--- config.mk ---
export PLATFORM = ihp-sg13g2
export DESIGN_NAME = seek_f_decode
export DESIGN_NICKNAME = d
export VERILOG_FILES = /design/src/rtl/seek_f_decode.sv
export SDC_FILE = /design/constraint.sdc
export NUM_CORES = 1
export LEC_CHECK = 0
export BUFFER_PORTS_ARGS = -buffer_cell sg13g2_buf_2
export CAP_MARGIN = 20
export CORE_AREA = 22 22 159 162
export DETAILED_ROUTE_END_ITERATION = 7
export DIE_AREA = 0 0 181 184
export PLACE_DENSITY = 0.91
export SYNTH_ARGS = -nofsm -noshare
export SYNTH_HDL_FRONTEND = slang
export SYNTH_SLANG_ARGS = --single-unit
--- constraint.sdc ---
create_clock -name clk -period 2.2 [get_ports clk]
set_clock_uncertainty 0.05 [all_clocks]
set_input_delay 0.44 -clock clk [delete_from_list [all_inputs] [get_ports clk]]
set_output_delay 0.44 -clock clk [all_outputs]
set_load 0.005 [all_outputs]
--- src/rtl/seek_f_decode.sv ---
// Seek-word decoder: recovers q = s+m and r = s+cc from f = q*2^SHIFT - r.
// Two-stage elastic valid/ready pipeline with a saturating malformed-word counter.
module seek_f_decode #(
  parameter int FW    = 40,
  parameter int SHIFT = 20,
  parameter int RMAX  = 4,
  parameter int CW    = 8
) (
  input  logic                clk,
  input  logic                reset,
  input  logic [FW-1:0]       f,
  input  logic                in_valid,
  output logic                in_ready,
  output logic [FW-SHIFT:0]   q,
  output logic [SHIFT-1:0]    r,
  output logic                err,
  output logic                out_valid,
  input  logic                out_ready,
  input  logic                err_clr,
  output logic [CW-1:0]       err_cnt
);

  localparam logic [SHIFT-1:0] RMAX_W  = SHIFT'(RMAX);
  localparam logic [CW-1:0]    CNT_MAX = '1;

  logic                  s1_valid_reg;
  logic [FW-1:0]         f1_reg;
  logic [SHIFT-1:0]      r1_reg;
  logic [FW-SHIFT:0]     q_reg;
  logic [SHIFT-1:0]      r_reg;
  logic                  err_reg;
  logic                  out_valid_reg;
  logic [CW-1:0]         err_cnt_reg;

  logic                  in_fire;
  logic                  out_fire;
  logic                  s2_load;
  logic [SHIFT-1:0]      r1_next;
  logic [FW:0]           sum_next;

  assign s2_load  = s1_valid_reg & (~out_valid_reg | out_ready);
  assign in_ready = ~s1_valid_reg | ~out_valid_reg | out_ready;
  assign in_fire  = in_valid & in_ready;
  assign out_fire = out_valid_reg & out_ready;

  // Residual is the distance from f up to the next multiple of 2^SHIFT.
  assign r1_next  = {SHIFT{1'b0}} - f[SHIFT-1:0];
  // One extra bit so the carry out of f1 + r1 survives into q.
  assign sum_next = {1'b0, f1_reg} + {{(FW+1-SHIFT){1'b0}}, r1_reg};

  // Stage 1
  always_ff @(posedge clk or negedge reset) begin
    if (!reset) begin
      s1_valid_reg <= 1'b0;
      f1_reg       <= '0;
      r1_reg       <= '0;
    end else begin
      if (in_fire) begin
        s1_valid_reg <= 1'b1;
        f1_reg       <= f;
        r1_reg       <= r1_next;
      end else if (s2_load) begin
        s1_valid_reg <= 1'b0;
      end
    end
  end

  // Stage 2
  always_ff @(posedge clk or negedge reset) begin
    if (!reset) begin
      out_valid_reg <= 1'b0;
      q_reg         <= '0;
      r_reg         <= '0;
      err_reg       <= 1'b0;
    end else begin
      if (s2_load) begin
        out_valid_reg <= 1'b1;
        q_reg         <= sum_next[FW:SHIFT];
        r_reg         <= r1_reg;
        err_reg       <= (r1_reg > RMAX_W);
      end else if (out_ready) begin
        out_valid_reg <= 1'b0;
      end
    end
  end

  // Clear wins over a same-cycle increment.
  always_ff @(posedge clk or negedge reset) begin
    if (!reset) begin
      err_cnt_reg <= '0;
    end else if (err_clr) begin
      err_cnt_reg <= '0;
    end else if (out_fire && err_reg && (err_cnt_reg != CNT_MAX)) begin
      err_cnt_reg <= err_cnt_reg + 1'b1;
    end
  end

  assign q         = q_reg;
  assign r         = r_reg;
  assign err       = err_reg;
  assign out_valid = out_valid_reg;
  assign err_cnt   = err_cnt_reg;

endmodule

---- Word-level counts from Yosys, hierarchy flattened ----
Cells that the tools add are included.
storage, ports and cells
  flip-flop bits (word level) ............. 112
  output and inout bits ................... 52
  RAM bits ................................ 0
  latch bits .............................. 0
  memories kept ........................... 0
  input port bits ......................... 45
  word-level logic and storage cells ...... 32
  memory bits (read-only) ................. 0
cells by class
  equality and inequality tests ........... 1
  bitwise logic cells ..................... 8
  $add $sub $neg .......................... 3
  shift-type cells ........................ 0
  divide/modulo/power cells ............... 0
  $lt $le $gt $ge ......................... 1
  multiplexer cells ....................... 6
  reductions and logical operators ........ 5
  multiply operators ...................... 0
operators with widths
  kind                                                                   number
  40-bit by 20-bit adder with 41-bit output                              1
  20-bit by 3-bit > comparator with 1-bit output, second input constant  1
  1-bit by 20-bit subtractor with 20-bit output, first input constant    1
  8-bit two-way mux                                                      2
  8-bit by 1-bit adder with 8-bit output, second input constant          1
  8-bit != test, second input constant                                   1
  2-bit nonzero test                                                     3
  1-bit two-way mux                                                      4
  1-bit AND                                                              3
  1-bit bitwise OR                                                       3
  1-bit logical AND                                                      2
  1-bit NOT                                                              2

---- Logic depth before layout (Yosys ltp) ----
Gate-level depths: netlist (run 1).
  depth after elaboration ................. 5
  depth in mapped cells ................... 10
  gate-level depth less buffers ........... 7

---- Least setup slack after synthesis (run 1) ----
OpenSTA, ideal clock, no wires.
  path type ............................... input port to flip-flop
  start ................................... in f[1]
  end ..................................... reg r1_reg[15]
  cell stages on the path ................. 8
  slack ................................... 0.507 ns
  buffers on the path ..................... 1
  library setup time ...................... 0.117 ns
  required time ........................... 2.033 ns
  arrival ................................. 1.527 ns
  path through ............................ nor4_2 nand4_1 or2_2 buf_4 nor3_2 nand2b_2 o21ai_1 a21o_1
on the way
  longest elaborated chain between the ends .. 1
RTL lines
  what                                           RTL line  text
  start, declared                                11        input logic [FW-1:0] f,
  1-bit by 20-bit subtractor with 20-bit output  47        assign r1_next = {SHIFT{1'b0}} - f[SHIFT-1:0];
  end signal, assigned                           61        r1_reg <= r1_next;
  end, declared                                  28        logic [SHIFT-1:0] r1_reg;
Every way passes these cells.
A chain may end at the register's enable or synchronous reset.

---- Worst setup path in the final report (run 1) ----
  start ................................... reg r1_reg[19]
  end ..................................... reg q_reg[13], in the netlist q[13]
on the way
  longest elaborated chain between the ends .. 1
RTL lines
  what                                       RTL line  text
  40-bit by 20-bit adder with 41-bit output  49        assign sum_next = {1'b0, f1_reg} + {{(FW+1-SHIFT){1'b0}}, r1_reg};
  end signal, assigned                       78        q_reg <= sum_next[FW:SHIFT];
  end, declared                              29        logic [FW-SHIFT:0] q_reg;
Every way passes these cells.

==> flow_summary.ini, run 1 <==
[sta]
drv_fanout = 1
max_freq_mhz = 553
report.final.setup_viol = 0
rsz0062_at_grt = no
min_period_over_period = 0.822
holdWs_ns = 0.230
relSlewSlack = 0.858
finalSetupTns_ns = 0
fin_crit_ns = 1.81
finalHoldViolCount = 0
worstMarginPinSlew_ns = 0.355
slew_violations = 0
timing.final.ws_setup_ns = 0.391

[clocking]
clk_latency_ns = 0.34
clock_path_buffers = 2
cts_hold_buf = 0
cts_tree = built
htree_levels = 4
clock_sinks = 111
cts_made_buffers = 17
cts_setup_buffers = 0
cts_root_buf = buf_4
cts_resized = 0
clk_pin_slew_ns = 0.04

[final_layout]
num-fill-cells = 924
final_cell_mix = dfrbpq_1 (111), buf_2 (103), o21ai_1 (68)
largest_reg_flops = 40
nets = 757
final_util = 0.630
final_common_cell = dfrbpq_1
area_delta_synth_final_pct = 12.6
drive_gt1_frac = 0.181
diodes = 0

[worst_setup_path]
start_kind = register
end_kind = register
cp_data_required_time_ns = 2.37
worstPathArrival_ns = 1.98
cpPeakStageDelay_ns = 0.28
critPathSlowestCell = dfrbpq_1
crit_family = simple AND/OR/NAND/NOR gates
cp_num_buf_inv = 2
path_cells = xnor2_1, nor3_1, nand4_1, nor3_1, a221oi_1, buf_1, buf_1, or4_1, nand4_1
criticalPathCategory = register to register
crit_path_max_fanout = 8

[drt]
wl_metal2_mm = 11.1
first_iter_violations = 254
wl_metal4_mm = 1.01
wl_metal3_mm = 8.27
drtAntennaViolNets = 0
firstDrtPassIters = 4
vias = 4744
drc = 0
post_drt_wl_per_cell_um = 28.7
vias_per_cell = 6.67
wirelength_mm = 20.4

[status]
status = finished, violations left
violations = max-fanout violations

[global_route]
overflow = 0
grt_pass1_wl_mm = 31.8
grt_pass1_vias = 4612
grt_max_degree = 17
antenna_found_initial = 0
grt_use_total = 0.0830

[pwr]
leakage_uw = 0.505
ir_drop_uv = 13800
powerDensity_mw_per_mm2 = 438

[hold_path]
min_path_type = input pin to register

[yosys]
synthFlopType = dfrbpq_1
ys_types = 32
synth_seq_cells = 111
seq_area_frac_synth = 0.522
synthCells = 589
synth_fp_nets = 634
synth_area_mm2 = 0.0104
yosysWarnings = 1
avgSynthCellArea_um2 = 17.7

[die]
pin_count = 97
die_h_um = 184
nWellTaps = 0
dieArea_mm2 = 0.0333
rows = 36
die_x_um = 181
core_mm2 = 0.0186
initial_core_util = 0.559

[place]
hpwlAfterDp_mm = 16.1
io_buffers = 96
dp_slack_ns = 0.219
gp_congestion = 0.552

[run]
cap_viol_max_count = 0
-- worst paths after layout --
kind / cells past startpoint / endpoint / start / slack (ns)
worst max-delay path: 9 / q[13] / r1_reg[19] / 0.39
worst min-delay path: 2 / err_cnt[6] / err_clr / 0.23
worst max register to register: 9 / q[13] / r1_reg[19] / 0.39
worst min register to register: 2 / r[16] / r[16] / 0.23
max in group asynchronous: 3 / err_cnt[2] / reset / 1.22
min in group asynchronous: 1 / r[12] / reset / 0.32
-- kinds of logic (layout without fill, tap and decap cells) --
logic type                Yosys count  count (layout)  synth area share
DFF                               111             111             0.522
AOI/OAI and AO/OA                 100             100            0.0928
xor gates and xnor gates           26              26            0.0363
and+or+nand+nor                   237             237             0.213
muxes                              53              53            0.0925
buffers and inverters              62             184            0.0434
-- per-layer routing --
metal	share of wire	track usage
Metal2	0.55	0.225
Metal3	0.41	0.120
Metal4	0.049	0.00123
Metal5	0	0
-- Yosys cell counts (3+ instances only) --
| master | instances | share of area |
|---|---|---|
| a21o_1 | 6 | 0.0073 |
| a21oi_1 | 11 | 0.0096 |
| a221oi_1 | 3 | 0.0042 |
| a22oi_1 | 12 | 0.013 |
| and2_1 | 28 | 0.024 |
| and3_1 | 3 | 0.0037 |
| buf_1 | 36 | 0.025 |
| buf_2 | 6 | 0.0052 |
| buf_4 | 3 | 0.0042 |
| dfrbpq_1 | 111 | 0.52 |
| inv_1 | 17 | 0.0089 |
| mux2_1 | 52 | 0.091 |
| nand2_1 | 60 | 0.042 |
| nand2b_1 | 9 | 0.0078 |
| nand3_1 | 32 | 0.028 |
| nand3b_1 | 8 | 0.0098 |
| nand4_1 | 13 | 0.014 |
| nor2_1 | 23 | 0.016 |
| nor2b_1 | 4 | 0.0035 |
| nor3_1 | 19 | 0.017 |
| nor4_1 | 6 | 0.0063 |
| o21ai_1 | 68 | 0.059 |
| or2_1 | 9 | 0.0078 |
| or4_1 | 15 | 0.021 |
| xnor2_1 | 14 | 0.020 |
| xor2_1 | 12 | 0.017 |
-- cell type report --
| type | instances | area (um2) | share of cell area |
|---|---|---|---|
| Clock inverter | 1 | 5.44 | 0.000464 |
| Clock buffer | 17 | 392 | 0.0334 |
| Sequential cell | 111 | 5440 | 0.464 |
| Timing Repair Buffer | 149 | 1280 | 0.109 |
| Multi-Input combinational cell | 416 | 4520 | 0.386 |
| Inverter | 17 | 92.5 | 0.00789 |
-- where the power goes --
part	internal (uW)	switching, uW	total (uW)
sequential	3120	198	3320
clock	551	469	1020
combinational	398	392	791
total	4070	1060	5130
-- stage by stage --
stage,total power (uW),std cells,instance area (um2)
after global placement,4090,693,11300
after CTS,5160,711,11700
final,5130,711,11700
after floorplan,3770,589,10400
after detailed placement,4140,693,11300
after global routing,5330,711,11700
No activity file was read; power rests on OpenSTA's default activity.
==> run 2: changes to the inputs <==
==> constraint.sdc (replaced) <==
create_clock -name clk -period 1.75 [get_ports clk]
set_clock_uncertainty 0.05 [all_clocks]
set_input_delay 0.35 -clock clk [delete_from_list [all_inputs] [get_ports clk]]
set_output_delay 0.35 -clock clk [all_outputs]
set_load 0.005 [all_outputs]
==> run 2 against run 1 <==
The flow still finishes with violations (max-fanout violations); largest cell class unchanged; sequential power grew 26%; routed wire length shrank 0.30%; critical endpoint is now q[18]; critical path type unchanged; total power grew 26%; non-clock buffer count grew 22; fmax grew 8.9%.
==> flow_summary.ini, run 2 (same netlist as run 1, synthesis figures left out) <==
[pwr]
p_clk_frac = 0.195
power.switching_uw = 1340
p_sw_frac = 0.206
p_int_uw = 5150
combPwrFrac = 0.162
sequentialPowerShare = 0.643
leakage_uw = 0.496
powerDensity_mw_per_mm2 = 543
ir_drop_uv = 8600

[final_layout]
diodes = 0
register_area_mm2 = 0.00544
area_delta_synth_final_pct = 14.7
stdcell_count = 733
multi_input_area_mm2 = 0.00454
largest_reg_flops = 40
final_cell_mix = buf_2 (110), dfrbpq_1 (109), o21ai_1 (68)
drive_gt1_frac = 0.194
num-fill-cells = 899
final_common_cell = buf_2
postLayoutCellArea_mm2 = 0.0119
nets = 779

[worst_setup_path]
start_kind = register
r2r_end = q[18]
cp_data_required_time_ns = 1.92
r2r_start = r1_reg[17]
worstPathArrival_ns = 1.83
rrSetupSlack_ns = 0.09
end_kind = register
crit_path_max_fanout = 8
criticalPathCategory = register to register
reg2regPathDepth = 11

[clocking]
htree_levels = 4
clock_sinks = 111
clk_pin_slew_ns = 0.04
cts_root_buf = buf_4
cts_tree = built
clk_latency_ns = 0.34
clock_path_buffers = 2
cts_made_buffers = 17

[hold_path]
min_delay_path_depth = 2
min_from = err_clr
min_path_type = input pin to register
min_to = err_cnt[7]

[drt]
wirelength_mm = 20.3
wl_metal4_um = 859
post_drt_wl_per_cell_um = 27.8
drc = 0
first_iter_violations = 219
vias = 4752
wl_metal2_mm = 11.1
wl_metal3_mm = 8.36
firstDrtPassIters = 5
drtAntennaViolNets = 0
vias_per_cell = 6.48

[status]
violations = max-fanout violations
status = finished, violations left

[sta]
drv_fanout = 1
report.final.setup_viol = 0
worstMarginPinSlew_ns = 0.273
relSlewSlack = 0.891
min_period_over_period = 0.949
max_freq_mhz = 602
timing.final.ws_setup_ns = 0.0886
fin_crit_ns = 1.66
finalHoldViolCount = 0
slew_violations = 0

[die]
nWellTaps = 0
die_x_um = 181
initial_core_util = 0.559
dieArea_mm2 = 0.0333
rows = 36
die_h_um = 184
core_mm2 = 0.0186
pin_count = 97

[run]
cap_viol_max_count = 0

[place]
gp_congestion = 0.552
place_area_mm2 = 0.0115
dp_slack_ns = 0.0581
hpwlAfterDp_mm = 16.5
dp_cells = 710
io_buffers = 96

[global_route]
grt_pass1_wl_mm = 31.9
antenna_found_initial = 0
grt_max_degree = 17
grt_pass1_vias = 4690
overflow = 0
grt_use_total = 0.0828
-- run 2: changes by cell type in the layout (fill, tap and decap cells not counted), moves of 2 or more --
cell      delta
buf_1       +14
buf_2        +7
dfrbpq_1     -2
dfrbpq_2     +2
-- run 2: layer usage --
layer   up-vias  track usage  part of all wire
Metal1     2440            -                 -
Metal2     2134        0.225              0.55
Metal3      178        0.119              0.41
Metal4        0            0             0.042
Metal5        -            0                 0
-- run 2: final cells by class --
type / instances / share of cell area
Multi-Input combinational cell: 416 / 0.381
Clock inverter: 1 / 0.000456
Timing Repair Buffer: 171 / 0.123
Inverter: 17 / 0.00775
Sequential cell: 111 / 0.456
Clock buffer: 17 / 0.0328
-- run 2: stage by stage --
step	total power, uW	hold WS (ns)	utilization	TNS [ns]
floorplan	4730	0.220	-	0
finish	6480	0.142	0.641	0
global route	6730	0.126	0.641	-0.0533
global placement	5160	0.224	0.616	0
detailed placement	5230	0.231	0.616	0
CTS	6490	0.133	0.638	0
-- run 2: how the worst max path moves through the flow --
stage	start	end	depth (start not counted)	slack, ns
floorplan	f[1]	r1_reg[15]	8	0.15
global placement	f[1]	r1_reg[19]	9	0.11
detailed placement	r1_reg[1]	q[13]	9	0.06
CTS	r1_reg[1]	q[13]	9	0.05
global route	r1_reg[17]	q[2]	11	-0.03
finish	r1_reg[17]	q[18]	11	0.09
-- run 2: critical path, stage by stage (launching register included) --
cell and delay, ns:
dfrbpq_1 0.29, xnor2_1 0.13, nor3_2 0.10, nand4_1 0.17
buf_1 0.12, a21oi_1 0.07, a221oi_1 0.05, buf_2 0.11
buf_4 0.09, buf_1 0.12, or4_1 0.22, nand4_1 0.05
-- run 2: timing repair --
item | 4_1_cts | 5_1_grt
setup buffers | 0 | 5
setup endpoints to repair | 0 | 17
hold buffers | 0 | 0
gates resized for setup | 0 | 6
-- run 2: power by group through the flow --
stage	sequential [uW]	clock, uW	combinational [uW]
6_report	4170	1270	1050
5_1_grt	4210	1360	1150
4_1_cts	4170	1290	1040
3_5_place_dp	4200	0	1030
3_3_place_gp	4180	0	980
2_1_floorplan	4100	0	632
==> run 3: changes to the inputs <==
==> constraint.sdc (replaced) <==
create_clock -name clk -period 1.75 [get_ports clk]
set_clock_uncertainty 0.05 [all_clocks]
set_input_delay 0.175 -clock clk [delete_from_list [all_inputs] [get_ports clk]]
set_output_delay 0.175 -clock clk [all_outputs]
set_load 0.005 [all_outputs]
==> run 3 against run 2 <==
The run still ends with max-fanout violations unresolved; total power increased by 0.85%; clock power about the same; critical path depth unchanged; largest cell class unchanged; via count increased by 5.2%; highest routed layer is now Metal5; cell count increased by 4.6%; final area increased by 5.1%; count of clock-buffer cells in the layout unchanged; worst hold slack got worse by 0.11 ns; first-iteration DRC count increased by 40%; global-route usage increased by 0.52 points.
==> flow_summary.ini, run 3 (same netlist as run 1, synthesis figures left out) <==
[worst_setup_path]
cpPeakStageDelay_ns = 0.21
cp_data_required_time_ns = 1.92
cp_num_buf_inv = 4
end_kind = register
critPathSlowestCell = a221oi_1
worstPathArrival_ns = 1.82
start_kind = register
crit_family = buffers and inverters
rrSetupSlack_ns = 0.1
path_cells = buf_1, or2_1, o21ai_1, o21ai_1, a21o_1, a221oi_1, buf_2, buf_1, buf_1, nand3b_1, nand3_1
criticalPathCategory = register to register
critPathMostFrequentCell = buf_1
crit_path_max_fanout = 6

[final_layout]
num-fill-cells = 850
nets = 813
postLayoutCellArea_mm2 = 0.0125
diodes = 0
final_util = 0.674
area_delta_synth_final_pct = 20.5
final_common_cell = dfrbpq_1
final_cell_mix = dfrbpq_1 (110), buf_2 (106), o21ai_1 (68)
drive_gt1_frac = 0.177
largest_reg_flops = 40

[clocking]
htree_levels = 4
clk_latency_ns = 0.34
cts_tree = built
clock_path_buffers = 2
clock_sinks = 111
clk_pin_slew_ns = 0.04
cts_made_buffers = 17
cts_root_buf = buf_4

[die]
dieArea_mm2 = 0.0333
nWellTaps = 0
core_mm2 = 0.0186
die_h_um = 184
die_x_um = 181
pin_count = 97
rows = 36
initial_core_util = 0.559

[place]
io_buffers = 96
gp_congestion = 0.552
hpwlAfterDp_mm = 16.5
place_area_mm2 = 0.0114

[pwr]
ir_drop_uv = 5550
finalPower_uw = 6540
powerDensity_mw_per_mm2 = 521
leakage_uw = 0.472

[global_route]
antenna_found_initial = 0
overflow = 0
grt_pass1_vias = 5024
grt_use_total = 0.0881
grt_max_degree = 17
grt_pass1_wl_mm = 33.9

[sta]
min_period_over_period = 0.944
relSlewSlack = 0.877
slew_violations = 0
fin_crit_ns = 1.65
report.final.setup_viol = 0
drv_fanout = 1
finalHoldViolCount = 0
worstMarginPinSlew_ns = 0.307
max_freq_mhz = 606
holdWs_ns = 0.0321

[hold_path]
min_path_type = input pin to register

[status]
violations = max-fanout violations
status = finished, violations left

[drt]
firstDrtPassIters = 4
vias = 4999
drc = 0
post_drt_wl_per_cell_um = 27.9
first_iter_violations = 307
drtAntennaViolNets = 0
vias_per_cell = 6.52
wirelength_mm = 21.4

[run]
cap_viol_max_count = 0
==> run 3: cell count changes in the layout (fill, tap and decap cells not counted), sizes merged <==
cell         change
dlygate4sd3     +40
buf              -6
==> run 3: metal layers <==
metal | wire (um) | track usage
Metal5 | 26 | 0
Metal2 | 11700 | 0.239
Metal3 | 8530 | 0.124
Metal4 | 1170 | 0.00452
==> run 3: area by class of cell <==
class / count / area [um2] / area share
Clock buffer: 17 / 392 / 0.0312
Sequential cell: 111 / 5440 / 0.434
Inverter: 17 / 92.5 / 0.00738
Multi-Input combinational cell: 416 / 4540 / 0.362
Timing Repair Buffer: 205 / 2080 / 0.165
Clock inverter: 1 / 5.44 / 0.000434
==> run 3: path summary, 6_finish.rpt <==
kind / cells after the start / endpoint / startpoint
setup / recovery: 11 / q[15] / r1_reg[19]
hold / removal: 2 / f1_reg[10] / f[10]
setup reg to reg: 11 / q[15] / r1_reg[19]
hold reg to reg: 2 / r[16] / r[16]
max in group asynchronous: 3 / q[0] / reset
min in group asynchronous: 1 / r[13] / reset
==> run 3: timing repair <==
| item | 4_1_cts | 5_1_grt |
|---|---|---|
| endpoints found under the hold margin | 45 | 2 |
| setup buffers | 0 | 3 |
| setup endpoints to repair | 0 | 18 |
| hold buffers | 38 | 2 |
| gates resized for setup | 0 | 7 |
==> run 3: stage by stage <==
step / cells / setup TNS (ns) / setup WS [ns]
floorplan: 589 / 0 / 0.308
global placement: 706 / 0 / 0.134
detailed placement: 706 / 0 / 0.0526
CTS: 762 / 0 / 0.0353
global route: 767 / -0.00212 / -0.00212
finish: 767 / 0 / 0.0986
==> run 3: report_power, final <==
group	internal [uW]	switching (uW)
sequential	3930	238
combinational	569	536
clock	693	575
total	5190	1350
